$ cat src/rtl/dispatch_buffer_pkg.sv
// Shared types, unit tags and op-class codes for the dispatch queue.
package dispatch_buffer_pkg;

  localparam int DB_XLEN  = 32;
  localparam int DB_AW    = 32;
  localparam int DB_TAG_W = 3;
  localparam int DB_NALU  = 2;

  typedef logic [7:0]          oper_t;
  typedef logic [DB_AW-1:0]    addr_t;
  typedef logic [DB_XLEN-1:0]  word_t;
  typedef logic [DB_TAG_W-1:0] regtag_t;
  typedef logic [4:0]          regaddr_t;

  localparam regtag_t UNLOCKED   = '0;
  localparam regtag_t TAG_LS     = regtag_t'(DB_NALU + 1);
  localparam regtag_t TAG_BRANCH = regtag_t'(DB_NALU + 2);

  localparam logic [3:0] CLS_ALU_A  = 4'b0001;
  localparam logic [3:0] CLS_ALU_B  = 4'b0010;
  localparam logic [3:0] CLS_ALU_C  = 4'b0101;
  localparam logic [3:0] CLS_ALU_D  = 4'b1101;
  localparam logic [3:0] CLS_STORE  = 4'b0011;
  localparam logic [3:0] CLS_LOAD   = 4'b1001;
  localparam logic [3:0] CLS_BRANCH = 4'b0100;

  typedef enum logic [2:0] {K_NOP, K_ALU, K_LOAD, K_STORE, K_BRANCH} kind_t;

  function automatic kind_t op_kind(input logic [3:0] cls);
    case (cls)
      CLS_ALU_A, CLS_ALU_B, CLS_ALU_C, CLS_ALU_D: op_kind = K_ALU;
      CLS_LOAD:   op_kind = K_LOAD;
      CLS_STORE:  op_kind = K_STORE;
      CLS_BRANCH: op_kind = K_BRANCH;
      default:    op_kind = K_NOP;
    endcase
  endfunction

endpackage

$ cat src/rtl/dispatch_wakeup.sv
// Combinational CDB snoop: replaces a locked operand with the matching writeback result.
// Zero latency, no backpressure; lowest-numbered matching port wins.
module dispatch_wakeup #(
  parameter int XLEN     = 32,
  parameter int TAG_W    = 3,
  parameter int NWB      = 3,
  parameter bit TAG_ONLY = 1'b0
) (
  input  logic [XLEN-1:0]      data_in,
  input  logic [TAG_W-1:0]     tag_in,
  input  logic [NWB-1:0]       wb_en,
  input  logic [NWB*TAG_W-1:0] wb_tag,
  input  logic [NWB*XLEN-1:0]  wb_data,
  output logic [XLEN-1:0]      data_out,
  output logic [TAG_W-1:0]     tag_out
);

  always_comb begin
    data_out = data_in;
    tag_out  = tag_in;
    // Walk from the top so the lowest matching port is applied last.
    for (int k = NWB - 1; k >= 0; k--) begin
      if (wb_en[k] && (tag_in != '0) && (wb_tag[k*TAG_W +: TAG_W] == tag_in)) begin
        tag_out = '0;
        if (!TAG_ONLY) data_out = wb_data[k*XLEN +: XLEN];
      end
    end
  end

endmodule

$ cat src/rtl/dispatch_buffer.sv
// In-order dispatch queue with CDB wakeup; one issue per cycle from the head, registered (enqueue-to-issue >= 2 cycles).
// Backpressure: in_ready drops when full or flushing; a blocked head stalls the whole queue.
module dispatch_buffer
  import dispatch_buffer_pkg::*;
#(
  parameter int DEPTH = 4,
  parameter int NALU  = DB_NALU,
  parameter int NWB   = 3,
  parameter int XLEN  = DB_XLEN,
  parameter int AW    = DB_AW,
  parameter int TAG_W = DB_TAG_W
) (
  input  logic                     clk,
  input  logic                     rst,
  input  logic                     flush,
  input  logic                     in_valid,
  output logic                     in_ready,
  input  oper_t                    in_op,
  input  logic [AW-1:0]            in_pc,
  input  logic [XLEN-1:0]          in_imm,
  input  logic [XLEN-1:0]          in_datax,
  input  logic [XLEN-1:0]          in_datay,
  input  logic [TAG_W-1:0]         in_tagx,
  input  logic [TAG_W-1:0]         in_tagy,
  input  logic [TAG_W-1:0]         in_tagw,
  input  regaddr_t                 in_addrw,
  input  logic [NWB-1:0]           wb_en,
  input  logic [NWB*TAG_W-1:0]     wb_tag,
  input  logic [NWB*XLEN-1:0]      wb_data,
  input  logic [NALU+1:0]          unit_busy,
  output logic [NALU+1:0]          iss_en,
  output logic [3:0]               iss_op,
  output logic [AW-1:0]            iss_pc,
  output logic [XLEN-1:0]          iss_imm,
  output logic [XLEN-1:0]          iss_datax,
  output logic [XLEN-1:0]          iss_datay,
  output logic [TAG_W-1:0]         iss_tagx,
  output logic [TAG_W-1:0]         iss_tagy,
  output logic [TAG_W-1:0]         iss_tagw,
  output regaddr_t                 iss_addrw,
  output logic                     ren_en,
  output regaddr_t                 ren_addr,
  output logic [TAG_W-1:0]         ren_tag,
  output logic [$clog2(DEPTH):0]   count
);

  localparam int PW = $clog2(DEPTH);
  localparam int CW = PW + 1;
  localparam int NU = NALU + 2;

  oper_t            q_op  [DEPTH];
  logic [AW-1:0]    q_pc  [DEPTH];
  logic [XLEN-1:0]  q_imm [DEPTH];
  logic [XLEN-1:0]  q_dx  [DEPTH];
  logic [XLEN-1:0]  q_dy  [DEPTH];
  logic [TAG_W-1:0] q_tx  [DEPTH];
  logic [TAG_W-1:0] q_ty  [DEPTH];
  logic [TAG_W-1:0] q_tw  [DEPTH];
  regaddr_t         q_aw  [DEPTH];

  logic [XLEN-1:0]  w_dx [DEPTH];
  logic [XLEN-1:0]  w_dy [DEPTH];
  logic [TAG_W-1:0] w_tx [DEPTH];
  logic [TAG_W-1:0] w_ty [DEPTH];
  logic [TAG_W-1:0] w_tw [DEPTH];
  logic [XLEN-1:0]  unused_wdat [DEPTH+1];

  logic [XLEN-1:0]  in_dx_w, in_dy_w;
  logic [TAG_W-1:0] in_tx_w, in_ty_w, in_tw_w;

  logic [PW-1:0]    wr_ptr, rd_ptr;
  logic [CW-1:0]    count_q;

  for (genvar e = 0; e < DEPTH; e++) begin : g_ent
    dispatch_wakeup #(.XLEN(XLEN), .TAG_W(TAG_W), .NWB(NWB)) u_wx (
      .data_in(q_dx[e]), .tag_in(q_tx[e]), .wb_en(wb_en), .wb_tag(wb_tag), .wb_data(wb_data),
      .data_out(w_dx[e]), .tag_out(w_tx[e]));
    dispatch_wakeup #(.XLEN(XLEN), .TAG_W(TAG_W), .NWB(NWB)) u_wy (
      .data_in(q_dy[e]), .tag_in(q_ty[e]), .wb_en(wb_en), .wb_tag(wb_tag), .wb_data(wb_data),
      .data_out(w_dy[e]), .tag_out(w_ty[e]));
    dispatch_wakeup #(.XLEN(XLEN), .TAG_W(TAG_W), .NWB(NWB), .TAG_ONLY(1'b1)) u_ww (
      .data_in('0), .tag_in(q_tw[e]), .wb_en(wb_en), .wb_tag(wb_tag), .wb_data(wb_data),
      .data_out(unused_wdat[e]), .tag_out(w_tw[e]));
  end

  dispatch_wakeup #(.XLEN(XLEN), .TAG_W(TAG_W), .NWB(NWB)) u_in_wx (
    .data_in(in_datax), .tag_in(in_tagx), .wb_en(wb_en), .wb_tag(wb_tag), .wb_data(wb_data),
    .data_out(in_dx_w), .tag_out(in_tx_w));
  dispatch_wakeup #(.XLEN(XLEN), .TAG_W(TAG_W), .NWB(NWB)) u_in_wy (
    .data_in(in_datay), .tag_in(in_tagy), .wb_en(wb_en), .wb_tag(wb_tag), .wb_data(wb_data),
    .data_out(in_dy_w), .tag_out(in_ty_w));
  dispatch_wakeup #(.XLEN(XLEN), .TAG_W(TAG_W), .NWB(NWB), .TAG_ONLY(1'b1)) u_in_ww (
    .data_in('0), .tag_in(in_tagw), .wb_en(wb_en), .wb_tag(wb_tag), .wb_data(wb_data),
    .data_out(unused_wdat[DEPTH]), .tag_out(in_tw_w));

  // Head view already carries this cycle's wakeup.
  oper_t          h_op;
  kind_t          h_kind;
  logic           head_vld, push, pop, do_iss;
  logic [NU-1:0]  free_u, sel;
  logic [TAG_W-1:0] sel_tag;

  assign h_op     = q_op[rd_ptr];
  assign h_kind   = op_kind(h_op[7:4]);
  assign head_vld = (count_q != '0);
  assign in_ready = (count_q < CW'(DEPTH)) && !flush;
  assign push     = in_valid && in_ready;
  assign count    = count_q;

  // A unit issued last cycle is treated as busy for one more cycle.
  assign free_u = ~unit_busy & ~iss_en;

  always_comb begin
    sel     = '0;
    sel_tag = '0;
    case (h_kind)
      K_ALU: begin
        for (int i = NALU - 1; i >= 0; i--) begin
          if (free_u[i]) begin
            sel     = '0;
            sel[i]  = 1'b1;
            sel_tag = TAG_W'(i + 1);
          end
        end
      end
      K_LOAD, K_STORE: begin
        sel[NALU] = free_u[NALU];
        sel_tag   = TAG_W'(NALU + 1);
      end
      K_BRANCH: sel[NALU+1] = free_u[NALU+1];
      default: ;
    endcase
  end

  assign do_iss = head_vld && !flush && (|sel);
  assign pop    = head_vld && !flush && ((h_kind == K_NOP) || (|sel));

  always_ff @(posedge clk or negedge rst) begin
    if (!rst) begin
      for (int e = 0; e < DEPTH; e++) begin
        q_op[e] <= '0; q_pc[e] <= '0; q_imm[e] <= '0;
        q_dx[e] <= '0; q_dy[e] <= '0;
        q_tx[e] <= '0; q_ty[e] <= '0; q_tw[e] <= '0; q_aw[e] <= '0;
      end
      wr_ptr  <= '0;
      rd_ptr  <= '0;
      count_q <= '0;
    end else if (flush) begin
      wr_ptr  <= '0;
      rd_ptr  <= '0;
      count_q <= '0;
    end else begin
      for (int e = 0; e < DEPTH; e++) begin
        q_dx[e] <= w_dx[e]; q_tx[e] <= w_tx[e];
        q_dy[e] <= w_dy[e]; q_ty[e] <= w_ty[e];
        q_tw[e] <= w_tw[e];
      end
      if (push) begin
        q_op[wr_ptr]  <= in_op;
        q_pc[wr_ptr]  <= in_pc;
        q_imm[wr_ptr] <= in_imm;
        q_dx[wr_ptr]  <= in_dx_w;
        q_tx[wr_ptr]  <= in_tx_w;
        q_dy[wr_ptr]  <= in_dy_w;
        q_ty[wr_ptr]  <= in_ty_w;
        q_tw[wr_ptr]  <= in_tw_w;
        q_aw[wr_ptr]  <= in_addrw;
        wr_ptr        <= wr_ptr + 1'b1;
      end
      if (pop) rd_ptr <= rd_ptr + 1'b1;
      case ({push, pop})
        2'b10:   count_q <= count_q + 1'b1;
        2'b01:   count_q <= count_q - 1'b1;
        default: count_q <= count_q;
      endcase
    end
  end

  always_ff @(posedge clk or negedge rst) begin
    if (!rst) begin
      iss_en    <= '0; iss_op    <= '0; iss_pc    <= '0; iss_imm  <= '0;
      iss_datax <= '0; iss_datay <= '0; iss_tagx  <= '0; iss_tagy <= '0;
      iss_tagw  <= '0; iss_addrw <= '0;
      ren_en    <= 1'b0; ren_addr <= '0; ren_tag <= '0;
    end else begin
      iss_en <= do_iss ? sel : '0;
      ren_en <= do_iss && ((h_kind == K_ALU) || (h_kind == K_LOAD));
      if (do_iss) begin
        iss_op    <= h_op[3:0];
        iss_pc    <= q_pc[rd_ptr];
        iss_imm   <= q_imm[rd_ptr];
        iss_datax <= w_dx[rd_ptr];
        iss_datay <= w_dy[rd_ptr];
        iss_tagx  <= w_tx[rd_ptr];
        iss_tagy  <= w_ty[rd_ptr];
        iss_tagw  <= (h_kind == K_STORE) ? '0 : w_tw[rd_ptr];
        iss_addrw <= q_aw[rd_ptr];
        if ((h_kind == K_ALU) || (h_kind == K_LOAD)) begin
          ren_addr <= q_aw[rd_ptr];
          ren_tag  <= sel_tag;
        end
      end
    end
  end

endmodule

$ cat config.mk
export PLATFORM = ihp-sg13g2
export DESIGN_NAME = dispatch_buffer
export DESIGN_NICKNAME = d
export VERILOG_FILES = /design/src/rtl/dispatch_buffer_pkg.sv /design/src/rtl/dispatch_wakeup.sv /design/src/rtl/dispatch_buffer.sv
export SDC_FILE = /design/constraint.sdc
export NUM_CORES = 2
export LEC_CHECK = 0
export ABC_AREA = 1
export BUFFER_PORTS_ARGS = -buffer_cell sg13g2_buf_2
export CORE_MARGIN = 30
export CORE_UTILIZATION = 55
export CTS_CLUSTER_SIZE = 4
export DETAILED_ROUTE_END_ITERATION = 8
export PLACE_DENSITY = 0.81
export SYNTH_ARGS = -nofsm -noshare
export SYNTH_HDL_FRONTEND = slang
export SYNTH_SLANG_ARGS = --single-unit
$ cat constraint.sdc
create_clock -name clk -period 1.85 [get_ports clk]
set_input_delay 0.185 -clock clk [delete_from_list [all_inputs] [get_ports clk]]
set_output_delay 0.185 -clock clk [all_outputs]
set_load 0.03 [all_outputs]
==> impl_metrics.csv <==
group,metric,value,unit
die,die_area,204000,um2
worst_setup_path,path_class,"register to register",
cells_and_area,multi_input_area,37400,um2
sta,setup_violations,53,
die,ios,429,
detailed_routing,wl,291,mm
status,violations,"fanout limit, setup timing",
detailed_routing,viasPerCell,7.53,
global_routing,grt_pass1_wl,413,mm
cells_and_area,final_layout_size_suffix_gt1_frac,0.174,
detailed_routing,drt_first_pass_iters,5,
logic_synthesis,netlist_area,84300,um2
run,max_cap_violations,0,
sta,setup_tns,-1.38,ns
placed_design,gp_congestion,0.624,
status,status,"finished with violations",
cts,path_clk_slew,0.02,ns
logic_synthesis,synth_ff_type,"dfrbpq_1",
sta,hold_viol,0,
placed_design,dp_hpwl,208,mm
detailed_routing,dr_wl_metal4,46.5,mm
detailed_routing,drc,0,
worst_setup_path,cp-start-kind,"register",
logic_synthesis,seq_area_frac_synth,0.445,
cells_and_area,syn_to_final_growth,26.2,%
die,fp.coreArea,152000,um2
cells_and_area,diodes,0,
logic_synthesis,synth_fp_nets,6309,
die,die_w,452,um
worst_setup_path,crit_chain,"inv_8 -> nor2_2 -> buf_1 -> nand2b_1 -> nand2_1 -> nor2_2 -> nor2_1 -> nand2_2 -> nand2_2 -> a21oi_2 -> nand2_1 -> nand2_2 -> buf_2 -> buf_8 -> buf_8 -> buf_4 -> a21oi_1 -> a22oi_1",
logic_synthesis,synth_seq_cells,765,
detailed_routing,ant_nets,0,
cts,clk_latency,0.42,ns
cts,cts.path.max_buffers,4,
global_routing,first_global_vias,51300,
die,row_count,103,
pwr,peakVddDrop,27.4,mV
sta,slew_viol_final,0,
pwr,p_per_area,818,nW/um2
cells_and_area,fin_nets,7688,
die,initial_utilization,0.554,
global_routing,grt_overflow_total,0,
sta,max_freq,506,MHz
cells_and_area,fill_cells,6613,
global_routing,grt_max_degree,17,
detailed_routing,dr_total_vias,55900,
cts,clockRootBuffer,"buf_16",
worst_setup_path,r2r_slack,-0.13,ns
sta,period_share,1.07,
detailed_routing,wl_metal2,119,mm
global_routing,track_usage,0.176,
sta,fin_skew,0.0170,ns
die,die_y,452,um
sta,slew_headroom,0.807,
worst_setup_path,end_kind,"register",
sta,layout_min_cycle_time,1.98,ns
cts,numCtsBuffers,241,
sta,fin_ws,-0.125,ns
worst_setup_path,worst_ep_arrival_time,2.25,ns
placed_design,portBuffers,427,
logic_synthesis,syn_avg_cell_area,14.0,um2
sta,worst_pin_slew,0.485,ns
cells_and_area,regArea,37500,um2
die,taps,0,
logic_synthesis,postSynthCellCount,6043,
pwr,p_leak,3860,nW
cts,clkSinkCount,765,
cells_and_area,finalInstanceArea,106000,um2
worst_setup_path,cp_data_required_time,2.12,ns
cts,cts_max_level,5,
min_path,holdCritPathClass,"primary input to register",
sta,hold_slack,0.0896,ns
sta,drv_fanout,1,
global_routing,antenna_found_initial,1,
logic_synthesis,yosys.cell_types.count,38,
sta,rsz0062_at_grt,"yes",
detailed_routing,wl_metal3,121,mm
logic_synthesis,ys_warn_count,1,
worst_setup_path,cpMostUsedCell,"nand2_2",
cts,cts_tree,"built",
worst_setup_path,critPathSlowestCell,"dfrbpq_2",
detailed_routing,wl_per_cell,39.2,um
detailed_routing,drt-initial-drc-count,6710,
placed_design,placed_cell_area,93400,um2
worst_setup_path,cp_slowest_stage_delay,0.25,ns
worst_setup_path,critPathMaxFanout,8,
-- final cells by class --
class                           instances  share of cell area
Clock buffer                          241               0.103
Tie cell                                1           0.0000682
Sequential cell                       765               0.352
Multi-Input combinational cell       4091               0.351
Timing Repair Buffer                 1783               0.165
Clock inverter                          2            0.000119
Inverter                              539              0.0294
-- flip-flops by register name, summed over array words and instances, names as in the netlist, 12 cells and up --
name       cells
q_dx         128
q_dy         128
q_imm        128
q_pc         128
iss_datax     32
iss_datay     32
iss_imm       32
iss_pc        32
q_op          32
q_aw          20
q_tw          12
q_tx          12
q_ty          12
-- per-stage QoR --
| stage | worst slack [ns] | utilization | power [mW] | cells |
|---|---|---|---|---|
| CTS | 0.000950 | 0.694 | 84.9 | 7406 |
| global placement | -0.125 | 0.613 | 57.1 | 7074 |
| global route | -0.187 | 0.699 | 89.8 | 7422 |
| detailed placement | -0.193 | 0.613 | 58.0 | 7075 |
| floorplan | 0.332 | - | 49.4 | 6043 |
| finish | -0.125 | 0.699 | 87.1 | 7422 |
-- metal layers --
metal / share of wire / global-route usage
Metal2: 0.41 / 0.404
Metal3: 0.42 / 0.271
Metal4: 0.16 / 0.0404
Metal5: 0.017 / 0.00465
-- synth_stat cells (32+ instances only) --
cell / count / area share
nor3_1: 50 / 0.0054
xor2_1: 48 / 0.0083
inv_2: 64 / 0.0055
nor2_1: 515 / 0.044
buf_1: 285 / 0.025
and2_1: 67 / 0.0072
buf_2: 173 / 0.019
dfrbpq_1: 765 / 0.44
a22oi_1: 567 / 0.073
a221oi_1: 32 / 0.0055
nand3_1: 247 / 0.027
o21ai_1: 773 / 0.083
a21oi_1: 812 / 0.087
a21o_1: 75 / 0.011
inv_1: 467 / 0.030
buf_4: 163 / 0.028
nand2_1: 747 / 0.064
-- critical path: cells and delay by family, from the launching register on --
family,cells,cell delay (ns)
AND/OR/NAND/NOR,9,0.69
flip-flops,1,0.25
buffers and inverters,6,0.59
AO/OA/AOI/OAI,3,0.29
-- power breakdown --
part / switching, mW / internal (mW)
Sequential: 3.16 / 32.9
Combinational: 15.4 / 9.37
Clock: 7.38 / 18.9
Total: 25.9 / 61.2
-- logic make-up (layout without fill, tap and decap cells) --
| family | Yosys count | in the layout | share of synthesized area |
|---|---|---|---|
| AO/OA/AOI/OAI | 2260 | 2260 | 0.260 |
| XOR/XNOR | 79 | 79 | 0.0136 |
| buffers and inverters | 1186 | 2565 | 0.116 |
| flip-flops | 765 | 765 | 0.445 |
| multiplexers | 18 | 18 | 0.00387 |
| other | 1 | 1 | 0.0000861 |
| AND/OR/NAND/NOR | 1734 | 1734 | 0.162 |
-- layout by cell type (no fill, tap or decap), drive strengths merged --
cell	synthesis	final
a221oi	32	32
or2	1	1
tielo	1	1
a21o	75	75
and3	14	14
a22oi	567	567
dlygate4sd3	0	78
nor2b	8	8
nand4	11	11
o21ai	773	773
nor3	51	51
nor4	8	8
dfrbpq	765	765
xnor2	31	31
nor2	526	526
nand3	247	247
nand2b	32	32
mux2	18	18
xor2	48	48
nand2	767	767
inv	539	541
nand3b	2	2
a21oi	813	813
and2	67	67
buf	647	1946
-- what timing repair did --
item | 4_1_cts | 5_1_grt
hold endpoints to repair | 292 | 0
hold buffers | 78 | 0
setup buffers | 10 | 18
gates cloned | 0 | 0
pin swaps | 3 | 14
endpoints found under the setup margin | 148 | 260
gates resized for setup | 20 | 146
-- final timing paths --
path / from / end / cells past startpoint
hold / removal: unit_busy[0] / iss_en[0] / 4
setup / recovery: rd_ptr[0] / iss_datay[26] / 18
max in group asynchronous: rst / q_pc[24] / 5
setup reg to reg: rd_ptr[0] / iss_datay[26] / 18
min in group asynchronous: rst / iss_pc[13] / 1
hold reg to reg: q_dy[96] / q_dy[96] / 2
Power figures use the tool's default switching activity.
